[src/rtl/dmarb_pkg.sv]
// Shared types and constants for the data-memory arbiter.
package dmarb_pkg;

    typedef logic [1:0] dmarb_state_t;

    localparam dmarb_state_t IDLE  = 2'd0;
    localparam dmarb_state_t BUSY0 = 2'd1;
    localparam dmarb_state_t BUSY1 = 2'd2;

    localparam int unsigned M0 = 0;
    localparam int unsigned M1 = 1;

    localparam logic [31:0] TIMEOUT_READDATA = 32'hDEADBEEF;

endpackage

[src/rtl/dmarb_wait_timer.sv]
// Counts consecutive stalled cycles of the current grant and flags expiry on the
// cycle that would bring the count to LIMIT.
module dmarb_wait_timer #(
    parameter int unsigned LIMIT = 16
) (
    input  logic clk,
    input  logic reset,
    input  logic clk_enable,
    input  logic clear,
    input  logic inc,
    output logic expired
);

    logic [7:0] count_q;

    assign expired = clk_enable & inc & (count_q == 8'(LIMIT - 1));

    always_ff @(posedge clk or negedge reset) begin
        if (!reset) begin
            count_q <= '0;
        end else if (clk_enable) begin
            if (clear) begin
                count_q <= '0;
            end else if (inc) begin
                count_q <= count_q + 8'd1;
            end
        end
    end

endmodule

[src/rtl/data_mem_arbiter.sv]
// Two-master arbiter for the shared data_memory port with a wait timeout.
// Build option DMARB_ROUND_ROBIN_EN: alternating priority instead of fixed m0 priority.
module data_mem_arbiter
    import dmarb_pkg::*;
#(
    parameter int unsigned ADDR_W         = 32,
    parameter int unsigned DATA_W         = 32,
    parameter int unsigned TIMEOUT_CYCLES = 16,
    parameter int unsigned MAX_CONSEC     = 4
) (
    input  logic                clk,
    input  logic                reset,
    input  logic                clk_enable,
    input  logic                m0_read,
    input  logic                m0_write,
    input  logic [ADDR_W-1:0]   m0_address,
    input  logic [DATA_W-1:0]   m0_writedata,
    input  logic [DATA_W/8-1:0] m0_byteenable,
    output logic [DATA_W-1:0]   m0_readdata,
    output logic                m0_waitrequest,
    input  logic                m1_read,
    input  logic                m1_write,
    input  logic [ADDR_W-1:0]   m1_address,
    input  logic [DATA_W-1:0]   m1_writedata,
    input  logic [DATA_W/8-1:0] m1_byteenable,
    output logic [DATA_W-1:0]   m1_readdata,
    output logic                m1_waitrequest,
    output logic                mem_read,
    output logic                mem_write,
    output logic [ADDR_W-1:0]   mem_address,
    output logic [DATA_W-1:0]   mem_writedata,
    output logic [DATA_W/8-1:0] mem_byteenable,
    input  logic [DATA_W-1:0]   mem_readdata,
    input  logic                mem_waitrequest,
    output logic [1:0]          grant,
    output logic                timeout_error
);

    dmarb_state_t state_q, state_d;
    logic         m0_req, m1_req, any_req;
    logic         busy0, busy1, busy;
    logic         cur_read, cur_write, cur_req;
    logic         complete, vacant, abort, done, rearb, pick_m1;
    logic         timer_inc, timer_clear;
    logic         timeout_error_q;
    logic [DATA_W-1:0] resp_data;

    assign m0_req  = m0_read | m0_write;
    assign m1_req  = m1_read | m1_write;
    assign any_req = m0_req | m1_req;

    assign busy0 = (state_q == BUSY0);
    assign busy1 = (state_q == BUSY1);
    assign busy  = busy0 | busy1;

    assign cur_read  = busy1 ? m1_read  : (busy0 & m0_read);
    assign cur_write = busy1 ? m1_write : (busy0 & m0_write);
    assign cur_req   = cur_read | cur_write;

    assign complete = clk_enable & cur_req & ~mem_waitrequest;
    // Owner dropped its request after being re-granted: release without a transfer.
    assign vacant   = clk_enable & busy & ~cur_req;
    assign done     = complete | abort;
    assign rearb    = clk_enable & (~busy | done | vacant);

    assign timer_inc   = cur_req & mem_waitrequest;
    assign timer_clear = ~timer_inc | abort;

    dmarb_wait_timer #(
        .LIMIT(TIMEOUT_CYCLES)
    ) u_wait_timer (
        .clk       (clk),
        .reset     (reset),
        .clk_enable(clk_enable),
        .clear     (timer_clear),
        .inc       (timer_inc),
        .expired   (abort)
    );

`ifdef DMARB_ROUND_ROBIN_EN
    logic prio_q, favour_m1;

    // The master that just finished drops to lowest priority.
    assign favour_m1 = done ? busy0 : prio_q;
    assign pick_m1   = m1_req & (~m0_req | favour_m1);

    always_ff @(posedge clk or negedge reset) begin
        if (!reset) begin
            prio_q <= 1'b0;
        end else if (clk_enable) begin
            prio_q <= favour_m1;
        end
    end
`else
    localparam int unsigned CNT_W = (MAX_CONSEC < 1) ? 1 : $clog2(MAX_CONSEC + 1);

    logic [CNT_W-1:0] consec_q, consec_d;

    assign pick_m1 = m1_req & (~m0_req | (consec_q >= CNT_W'(MAX_CONSEC)));

    always_comb begin
        consec_d = consec_q;
        if (!m1_req) begin
            consec_d = '0;
        end else if (rearb && any_req) begin
            consec_d = pick_m1 ? '0 : consec_q + 1'b1;
        end
    end

    always_ff @(posedge clk or negedge reset) begin
        if (!reset) begin
            consec_q <= '0;
        end else if (clk_enable) begin
            consec_q <= consec_d;
        end
    end
`endif

    always_comb begin
        state_d = state_q;
        if (rearb) begin
            if (!any_req) begin
                state_d = IDLE;
            end else begin
                state_d = pick_m1 ? BUSY1 : BUSY0;
            end
        end
    end

    always_ff @(posedge clk or negedge reset) begin
        if (!reset) begin
            state_q         <= IDLE;
            timeout_error_q <= 1'b0;
        end else begin
            state_q <= state_d;
            if (abort) begin
                timeout_error_q <= 1'b1;
            end
        end
    end

    assign mem_read       = clk_enable & ~abort & cur_read & ~cur_write;
    assign mem_write      = clk_enable & ~abort & cur_write;
    assign mem_address    = busy1 ? m1_address    : m0_address;
    assign mem_writedata  = busy1 ? m1_writedata  : m0_writedata;
    assign mem_byteenable = busy1 ? m1_byteenable : m0_byteenable;

    assign grant         = {busy1, busy0};
    assign timeout_error = timeout_error_q;

    assign resp_data = abort ? DATA_W'(TIMEOUT_READDATA) : mem_readdata;

    always_comb begin
        m0_readdata = '0;
        m1_readdata = '0;
        if (busy0) m0_readdata = resp_data;
        if (busy1) m1_readdata = resp_data;
    end

    assign m0_waitrequest = m0_req & ~(busy0 & done);
    assign m1_waitrequest = m1_req & ~(busy1 & done);

endmodule

[config.mk]
export PLATFORM = asap7
export DESIGN_NAME = data_mem_arbiter
export DESIGN_NICKNAME = d
export VERILOG_FILES = /design/src/rtl/dmarb_pkg.sv /design/src/rtl/dmarb_wait_timer.sv /design/src/rtl/data_mem_arbiter.sv
export SDC_FILE = /design/constraint.sdc
export NUM_CORES = 1
export LEC_CHECK = 0
export BUFFER_PORTS_ARGS = -buffer_cell BUFx2_ASAP7_75t_R
export CAP_MARGIN = 40
export CORE_MARGIN = 0.5
export CORE_UTILIZATION = 37
export CORNER = BC
export CTS_BUF_LIST = BUFx4_ASAP7_75t_R
export DETAILED_ROUTE_END_ITERATION = 12
export MAX_ROUTING_LAYER = M5
export PLACE_DENSITY = 0.84
export SYNTH_ARGS = -nofsm -noshare
export SYNTH_HDL_FRONTEND = slang
export SYNTH_SLANG_ARGS = --single-unit
[constraint.sdc]
# times in ps, capacitances in fF
create_clock -name clk -period 250 [get_ports clk]
set_input_delay 12.5 -clock clk [delete_from_list [all_inputs] [get_ports clk]]
set_output_delay 12.5 -clock clk [all_outputs]
set_load 5 [all_outputs]
==> results.sh, run 1 <==
export IMPL_max_slew_margin=0.5951
export IMPL_route_m3_wl_um=550
export IMPL_reg2reg_depth=5
export IMPL_portBuffers=314
export IMPL_vias_per_cell=6.802
export IMPL_fp_row_count=35
export IMPL_hpwl_mm=1.141
export IMPL_ys_seq_elements=14
export IMPL_period_needed_ps=244.2
export IMPL_slew_viol_final=0
export IMPL_drc=0
export IMPL_die_w_um=10.68
export IMPL_fin_crit_sh=0.9768
export IMPL_max_stage_delay_ps=45
export IMPL_ios=315
export IMPL_dieArea_um2=114.0
export IMPL_crit_type="reg2out"
export IMPL_fin_nets=815
export IMPL_h_tree_depth=1
export IMPL_critPathBufInv=1
export IMPL_clk_path_buf_depth=2
export IMPL_async_flop_share=1.000
export IMPL_yosysSeqAreaShare=0.1531
export IMPL_grt_pass1_wl_mm=2.054
export IMPL_drive_above_1_share=0.6442
export IMPL_dr_wl_m4_um=259
export IMPL_slowest_stage="DFFASRHQNx1"
export IMPL_path_clk_slew_ps=14
export IMPL_netlist_area_um2=34.66
export IMPL_wl_mm=1.408
export IMPL_clock_latency_ps=38
export IMPL_drt_iter0_markers=216
export IMPL_wl_m2_um=444
export IMPL_cts_tree="built"
export IMPL_netlist_instances=333
export IMPL_grt_total_usage=0.1806
export IMPL_grt_pass1_vias=4377
export IMPL_p_leak_nw=36.06
export IMPL_path_delay_family="simple AND/OR/NAND/NOR gates"
export IMPL_fmax_mhz=4095
export IMPL_synth_area_per_cell_um2=0.1041
export IMPL_wl_per_cell_um=1.989
export IMPL_hold_slack_ps=1.741
export IMPL_cp_data_required_time_ps=238
export IMPL_tightest_slew_ps=129.6
export IMPL_power_density_nw_per_um2=14320
export IMPL_finalClockSkew_ps=1.529
export IMPL_nFillCells=546
export IMPL_crit_path_start_kind="register"
export IMPL_cts_buffers=3
export IMPL_rsz0062_at_grt="no"
export IMPL_gp_congestion=0.6519
export IMPL_clock_sinks=14
export IMPL_crit_cells=6
export IMPL_grt_max_degree=71
export IMPL_setup_tns_ps=0
export IMPL_num_vias=4816
export IMPL_yosysWarnings=1
export IMPL_firstDrtPassIters=4
export IMPL_maxCapViolations=0
export IMPL_initial_core_util=0.3815
export IMPL_die_h_um=10.68
export IMPL_cp_end_kind="output port"
export IMPL_crit_arrival_ps=232
export IMPL_synth_flop_cell="DFFASRHQNx1"
export IMPL_grt_remaining_overflow=0
export IMPL_crit_chain="OR3x1, OR3x2, NOR2x2, AND2x6, OA21x2, BUFx2"
export IMPL_yosys_cell_types_count=33
export IMPL_vdd_drop_max_v=0.003617
export IMPL_ant_nets=0
export IMPL_crit_path_max_fanout=24
export IMPL_hold_path_class="in2async"
export IMPL_hold_violations=0
export IMPL_area_growth_pct=68.61
export IMPL_core_area_um2=90.83
export IMPL_diodes=0
export IMPL_highest_layer="M5"
export IMPL_status="finished, final reports clean"
export IMPL_cts_root_buffer="BUFx4"
export IMPL_setup_viol=0
## worst paths after layout
path,startpoint,end,slack [ps]
min in group clk,m1_read,state_q[1],7
min,reset,u_wait_timer.count_q[6],2
max in group asynchronous,reset,consec_q[2],239
min reg2reg,timeout_error,timeout_error,48
max reg2reg,u_wait_timer.count_q[1],u_wait_timer.count_q[7],62
max,u_wait_timer.count_q[1],m0_readdata[23],6
## cells in the mapped netlist, types with 2 or more instances
cell	count	area (um^2)
AOI21x1	2	0.2333
OR2x2	4	0.3499
DFFASRHQNx1	14	5.307
AND4x1	2	0.2041
XOR2x2	2	0.3208
INVx1	10	0.4374
AO21x1	76	6.648
BUFx2	30	2.187
OA211x2	4	0.4666
AO22x1	2	0.2624
BUFx12f	3	0.7873
INVx2	2	0.1166
BUFx3	4	0.3499
NAND2x1	4	0.3499
OR3x1	4	0.3499
OA21x2	54	5.511
AND2x2	5	0.4374
OAI21x1	2	0.2333
AND3x1	95	8.311
## cell usage in the layout, fill, tap and decap left out, types with 5 or more instances in the layout
cell type / n
AND2x2: 5
AND3x1: 95
AO21x1: 76
BUFx2: 316
BUFx3: 6
DFFASRHQNx1: 14
INVx1: 10
OA21x2: 54
TIEHIx1: 14
## what timing repair did
| action | in CTS | in global routing |
|---|---|---|
| hold endpoints to repair | 14 | 0 |
| pin swaps | 1 | 0 |
| cloned | 1 | 0 |
| setup buffers | 1 | 0 |
| resized for setup | 5 | 3 |
| hold buffers | 2 | 0 |
| setup endpoints to repair | 97 | 3 |
## state kept, by name (all words and copies together) (netlist names)
signal	count
u_wait_timer.count_q	8
timeout_error	1
consec_q	3
state_q	2
## worst reg2reg max path: stages, from the launching register on
cell,delay [ps]
DFFASRHQNx1,45
OR3x1,28
OR4x1,37
OR3x1,27
XOR2x2,26
AND2x2,14
## report_power, final
group / switching, mW / internal (mW) / total, mW
Sequential: 0.00947 / 0.0715 / 0.0810
Clock: 0.0303 / 0.0300 / 0.0603
Combinational: 0.403 / 0.292 / 0.696
Total: 0.443 / 0.394 / 0.837
## per-stage QoR
step	cell area (um^2)	instances	utilization	worst slack [ps]	total power [mW]
CTS	58.39	708	0.6429	1.762	0.8345
global placement	57.53	700	0.6334	32.33	0.7659
finish	58.44	708	0.6433	5.793	0.8371
global route	58.44	708	0.6433	0.1679	0.8600
floorplan	35.23	346	-	42.26	0.5705
detailed placement	57.53	700	0.6334	26.83	0.7713
## per-layer routing
layer,vias to the layer above,track usage
M1,1805,-
M2,2282,0.3188
M3,521,0.2254
M4,208,0.07553
M5,0,0.07260
M6,0,-
M7,-,-
## cells by family after synthesis
group	after synthesis	share of synthesized area
flops	14	0.1531
compound gates	143	0.3980
buf+inv	51	0.1195
other cells	1	0.001262
simple gates	121	0.3143
xor+xnor	3	0.01388
## area by class of cell
cell class | instances | area [um^2] | area share
Tie cell | 14 | 0.6124 | 0.01048
Timing Repair Buffer | 326 | 24.14 | 0.4132
Clock inverter | 1 | 0.05832 | 0.0009980
Sequential cell | 14 | 5.307 | 0.09082
Clock buffer | 3 | 0.3062 | 0.005240
Tap cell | 70 | 2.041 | 0.03493
Inverter | 12 | 0.5540 | 0.009481
Multi-Input combinational cell | 268 | 25.41 | 0.4349
(Power assumes the default switching activity.)
==> inputs of run 2 (changes only) <==
- PLACE_DENSITY: 0.84 -> 0.95
==> results.sh, run 2 (synthesis gave the netlist of run 1 again) <==
export IMPL_power_density_nw_per_um2=14350
export IMPL_rsz0062_at_grt="yes"
export IMPL_die_w_um=10.68
export IMPL_cts_tree="built"
export IMPL_crit_path_max_fanout=70
export IMPL_hpwl_mm=1.148
export IMPL_die_h_um=10.68
export IMPL_dieArea_um2=114.0
export IMPL_cp_data_required_time_ps=238
export IMPL_largest_register="u_wait_timer.count_q"
export IMPL_hold_violations=0
export IMPL_clock_sinks=14
export IMPL_grt_remaining_overflow=0
export IMPL_fin_nets=815
export IMPL_pwr_share_seq=0.096
export IMPL_crit_start="state_q[1]"
export IMPL_core_area_um2=90.83
export IMPL_hold_path_class="in2async"
export IMPL_p_leak_nw=36.33
export IMPL_grt_pass1_wl_mm=2.080
export IMPL_fmax_mhz=3707
export IMPL_portBuffers=314
export IMPL_gp_congestion=0.6010
export IMPL_drt_iter0_markers=121
export IMPL_diodes=0
export IMPL_ant_nets=0
export IMPL_grt_pass1_vias=4418
export IMPL_swShare=0.5277
export IMPL_vdd_drop_max_v=0.005223
export IMPL_max_slew_margin=0.5820
export IMPL_ios=315
export IMPL_num_vias=4878
export IMPL_grt_max_degree=71
export IMPL_fin_crit_sh=1.079
export IMPL_reg2reg_from="u_wait_timer.count_q[2]"
export IMPL_power_internal_uw=396.8
export IMPL_maxCapViolations=0
export IMPL_largest_registers="u_wait_timer.count_q (8), consec_q (3), state_q (2)"
export IMPL_cp_end_kind="output port"
export IMPL_violations="negative setup slack"
export IMPL_p_comb_frac=0.832
export IMPL_h_tree_depth=1
export IMPL_fp_row_count=35
export IMPL_placed_area_um2=57.50
export IMPL_fin_ws_ps=-19.77
export IMPL_design_area_um2=58.55
export IMPL_path_clk_slew_ps=14
export IMPL_tightest_slew_ps=133.8
export IMPL_period_needed_ps=269.8
export IMPL_dp_cells=699
export IMPL_largest_register_ffs=8
export IMPL_crit_path_start_kind="register"
export IMPL_finalNonFillerCells=708
export IMPL_status="finished, violations left"
export IMPL_finalClockSkew_ps=1.533
export IMPL_crit_chain="INVx2, BUFx8, NAND2x2, BUFx10, OA21x2, BUFx2"
export IMPL_wl_per_cell_um=2.001
export IMPL_cts_buffers=3
export IMPL_slowest_stage="DFFASRHQNx1"
export IMPL_setup_viol=49
export IMPL_crit_arrival_ps=257
export IMPL_slew_viol_final=0
export IMPL_layout_common_cells="316 x BUFx2, 95 x AND3x1, 76 x AO21x1"
export IMPL_drive_above_1_share=0.6442
export IMPL_drc=0
export IMPL_vias_per_cell=6.890
export IMPL_firstDrtPassIters=4
export IMPL_grt_total_usage=0.1816
export IMPL_clockPowerShare=0.071
export IMPL_crit_type="reg2out"
export IMPL_area_growth_pct=68.95
export IMPL_final_common_cell="BUFx2"
export IMPL_initial_core_util=0.3815
export IMPL_reg2reg_depth=5
export IMPL_clk_path_buf_depth=2
export IMPL_wl_mm=1.417
export IMPL_cts_root_buffer="BUFx4"
export IMPL_switchingPower_uw=443.5
export IMPL_dp_slack_ps=26.52
export IMPL_rrSetupSlack_ps=57
export IMPL_clock_latency_ps=37
export IMPL_setup_tns_ps=-290.6
export IMPL_max_stage_delay_ps=48
==> run 2: changes by cell type in the layout (fill, tap and decap cells not counted) <==
cell / delta
AND2x4: -1
AND2x6: +1
BUFx10: +1
BUFx4f: -1
==> run 2: power groups by stage <==
stage,Clock (mW),Sequential [mW],Combinational [mW]
4_1_cts,0.0598,0.0810,0.694
3_3_place_gp,0,0.0821,0.683
2_1_floorplan,0,0.0830,0.488
3_5_place_dp,0,0.0825,0.690
5_1_grt,0.0620,0.0812,0.719
6_report,0.0601,0.0807,0.700
==> run 2: area by class of cell <==
class,count,area (um^2)
clock buffers,3,0.3062
clock inverters,1,0.05832
fillers,468,32.28
inverters,12,0.5540
multi-input cells,268,25.44
flip-flops and latches,14,5.307
well taps,70,2.041
tie cells,14,0.6124
repair buffers,326,24.23
==> run 2: path summary, 6_finish.rpt <==
path                                           end
hold reg to reg                      timeout_error
hold / removal             u_wait_timer.count_q[0]
max in group asynchronous              consec_q[1]
setup reg to reg           u_wait_timer.count_q[7]
setup / recovery                    m1_waitrequest
min in group clk                        state_q[1]
==> run 2: layer usage <==
metal | up-vias | track usage | routed length, um
M6 | 0 | - | 0
M4 | 212 | 0.07264 | 248
M7 | - | - | 0
M5 | 0 | 0.07972 | 157
M3 | 518 | 0.2290 | 567
M1 | 1805 | - | -
M2 | 2343 | 0.3147 | 444
==> run 2: critical path: cells and delay by family, from the launching register on <==
family / cells / cell delay [ps]
flip-flops: 1 / 48
buffers and inverters: 4 / 74
AO/OA/AOI/OAI: 1 / 33
AND/OR/NAND/NOR: 1 / 19
==> run 2: what timing repair did <==
item | CTS | global route
hold endpoints to repair | 14 | 0
gates resized for setup | 4 | 5
setup buffers | 0 | 2
gates cloned | 1 | 0
setup endpoints to repair | 56 | 61
hold buffers | 2 | 0
==> run 2: stage by stage <==
stage	util	hold WS, ps	total power, mW
after floorplan	-	-4.404	0.5705
after global placement	0.6331	16.79	0.7654
after detailed placement	0.6331	17.21	0.7729
after CTS	0.6416	2.018	0.8346
after global routing	0.6446	1.293	0.8618
final	0.6446	0.7081	0.8404
==> inputs of run 3 (changes only) <==
- CORE_AREA: default -> 0.5 0.5 10.2 10.4
- CORE_MARGIN: 0.5 -> default
- CORE_UTILIZATION: 37 -> default
- CTS_CLUSTER_SIZE: default -> 20
- DIE_AREA: default -> 0 0 10.7 10.9
- clock period: 250 -> 320 ps (I/O delays scaled with it)
==> results.sh, run 3 (synthesis gave the netlist of run 1 again) <==
export IMPL_die_w_um=10.70
export IMPL_maxCapViolations=0
export IMPL_firstDrtPassIters=4
export IMPL_grt_remaining_overflow=0
export IMPL_power_density_nw_per_um2=11150
export IMPL_drt_iter0_markers=128
export IMPL_ios=315
export IMPL_clk_path_buf_depth=2
export IMPL_cp_common_cell="OR3x1"
export IMPL_vias_per_cell=6.809
export IMPL_hpwl_mm=1.145
export IMPL_grt_pass1_wl_mm=2.058
export IMPL_clock_sinks=14
export IMPL_fp_row_count=36
export IMPL_fin_crit_sh=0.8858
export IMPL_crit_arrival_ps=267
export IMPL_grt_pass1_vias=4542
export IMPL_cts_tree="built"
export IMPL_initial_core_util=0.3709
export IMPL_largest_registers="u_wait_timer.count_q (8), consec_q (3), state_q (2)"
export IMPL_crit_path_start_kind="register"
export IMPL_cts_root_buffer="BUFx4"
export IMPL_p_leak_nw=35.55
export IMPL_fmax_mhz=3528
export IMPL_clock_latency_ps=36
export IMPL_finalClockSkew_ps=1.247
export IMPL_drive_above_1_share=0.6387
export IMPL_crit_chain="OR3x1, OR3x1, NOR2x2, AND2x4, OA21x2, BUFx2"
export IMPL_cp_end_kind="output port"
export IMPL_crit_type="reg2out"
export IMPL_rsz0062_at_grt="no"
export IMPL_status="finished, final reports clean"
export IMPL_cts_buffers=3
export IMPL_setup_tns_ps=0
export IMPL_hold_path_class="in2async"
export IMPL_largest_register="u_wait_timer.count_q"
export IMPL_max_slew_margin=0.4576
export IMPL_layout_common_cells="316 x BUFx2, 95 x AND3x1, 76 x AO21x1"
export IMPL_path_clk_slew_ps=13
export IMPL_post_cts_setup_buffers=0
export IMPL_post_cts_resized=0
export IMPL_num_vias=4787
export IMPL_power_uw=644.5
export IMPL_reg2reg_depth=5
export IMPL_die_h_um=10.90
export IMPL_grt_max_degree=70
export IMPL_cp_data_required_time_ps=304
export IMPL_portBuffers=314
export IMPL_hold_violations=0
export IMPL_setup_viol=0
export IMPL_drc=0
export IMPL_slowest_stage="DFFASRHQNx1"
export IMPL_largest_register_ffs=8
export IMPL_h_tree_depth=1
export IMPL_ant_nets=0
export IMPL_max_stage_delay_ps=57
export IMPL_vdd_drop_max_v=0.003354
export IMPL_wl_mm=1.376
export IMPL_core_area_um2=93.43
export IMPL_grt_total_usage=0.1740
export IMPL_tightest_slew_ps=173.6
export IMPL_crit_path_max_fanout=48
export IMPL_slew_viol_final=0
export IMPL_area_growth_pct=66.81
export IMPL_gp_congestion=0.6062
export IMPL_final_common_cell="BUFx2"
export IMPL_period_needed_ps=283.5
export IMPL_fin_nets=809
export IMPL_wl_per_cell_um=1.957
export IMPL_dieArea_um2=116.6
export IMPL_diodes=0
run 3: layout make-up:
| type | count | area (um^2) |
|---|---|---|
| Fill cell | 509 | 35.62 |
| Multi-Input combinational cell | 267 | 25.22 |
| Timing Repair Buffer | 321 | 23.71 |
| Sequential cell | 14 | 5.307 |
| Tap cell | 72 | 2.100 |
| Tie cell | 14 | 0.6124 |
| Inverter | 12 | 0.5540 |
| Clock buffer | 3 | 0.3062 |
run 3: critical path, delay by kind of cell (launching register included):
kind	cells	cell delay [ps]
and+or+nand+nor	4	115
DFF	1	57
AOI/OAI and AO/OA	1	26
buffers and inverters	1	19
run 3: worst paths after layout:
path / endpoint / slack [ps] / start
min in group clk: state_q[1] / 16 / m1_write
max in group asynchronous: consec_q[2] / 304 / reset
worst min-delay path: timeout_error / 5 / reset
worst max-delay path: m0_readdata[21] / 37 / u_wait_timer.count_q[0]
worst max register to register: u_wait_timer.count_q[7] / 115 / u_wait_timer.count_q[0]
worst min register to register: timeout_error / 48 / timeout_error
run 3: per-stage QoR:
step	hold slack, ps	instances	utilization	setup WS [ps]	cell area [um^2]
after global routing	7.195	703	0.6188	31.78	57.81
after floorplan	-0.9035	346	-	108.8	35.23
final	5.299	703	0.6188	36.53	57.81
after detailed placement	20.49	697	0.6105	83.29	57.04
after CTS	6.095	702	0.6153	43.36	57.49
after global placement	20.35	697	0.6105	88.39	57.04
run 3: repair_timing:
item	CTS	global route
hold endpoints to repair	14	0
setup endpoints to repair	0	0
hold buffers	2	0
run 3: where the power goes:
group          internal, mW  switching [mW]  leakage (nW)
logic                 0.226           0.309          33.9
clock network        0.0225          0.0202         0.228
registers            0.0560          0.0110          1.46
total                 0.305           0.340          35.6
run 3: routing by layer:
layer  GRT usage  part of all wire  vias to the layer above  wire, um
M7             -                 0                        -         0
M6             -                 0                        0         0
M5       0.09261              0.12                        0       165
M4       0.06638              0.19                      220       268
M3        0.2174              0.39                      539       543
M2        0.2935              0.29                     2237       399
M1             -                 -                     1791         -
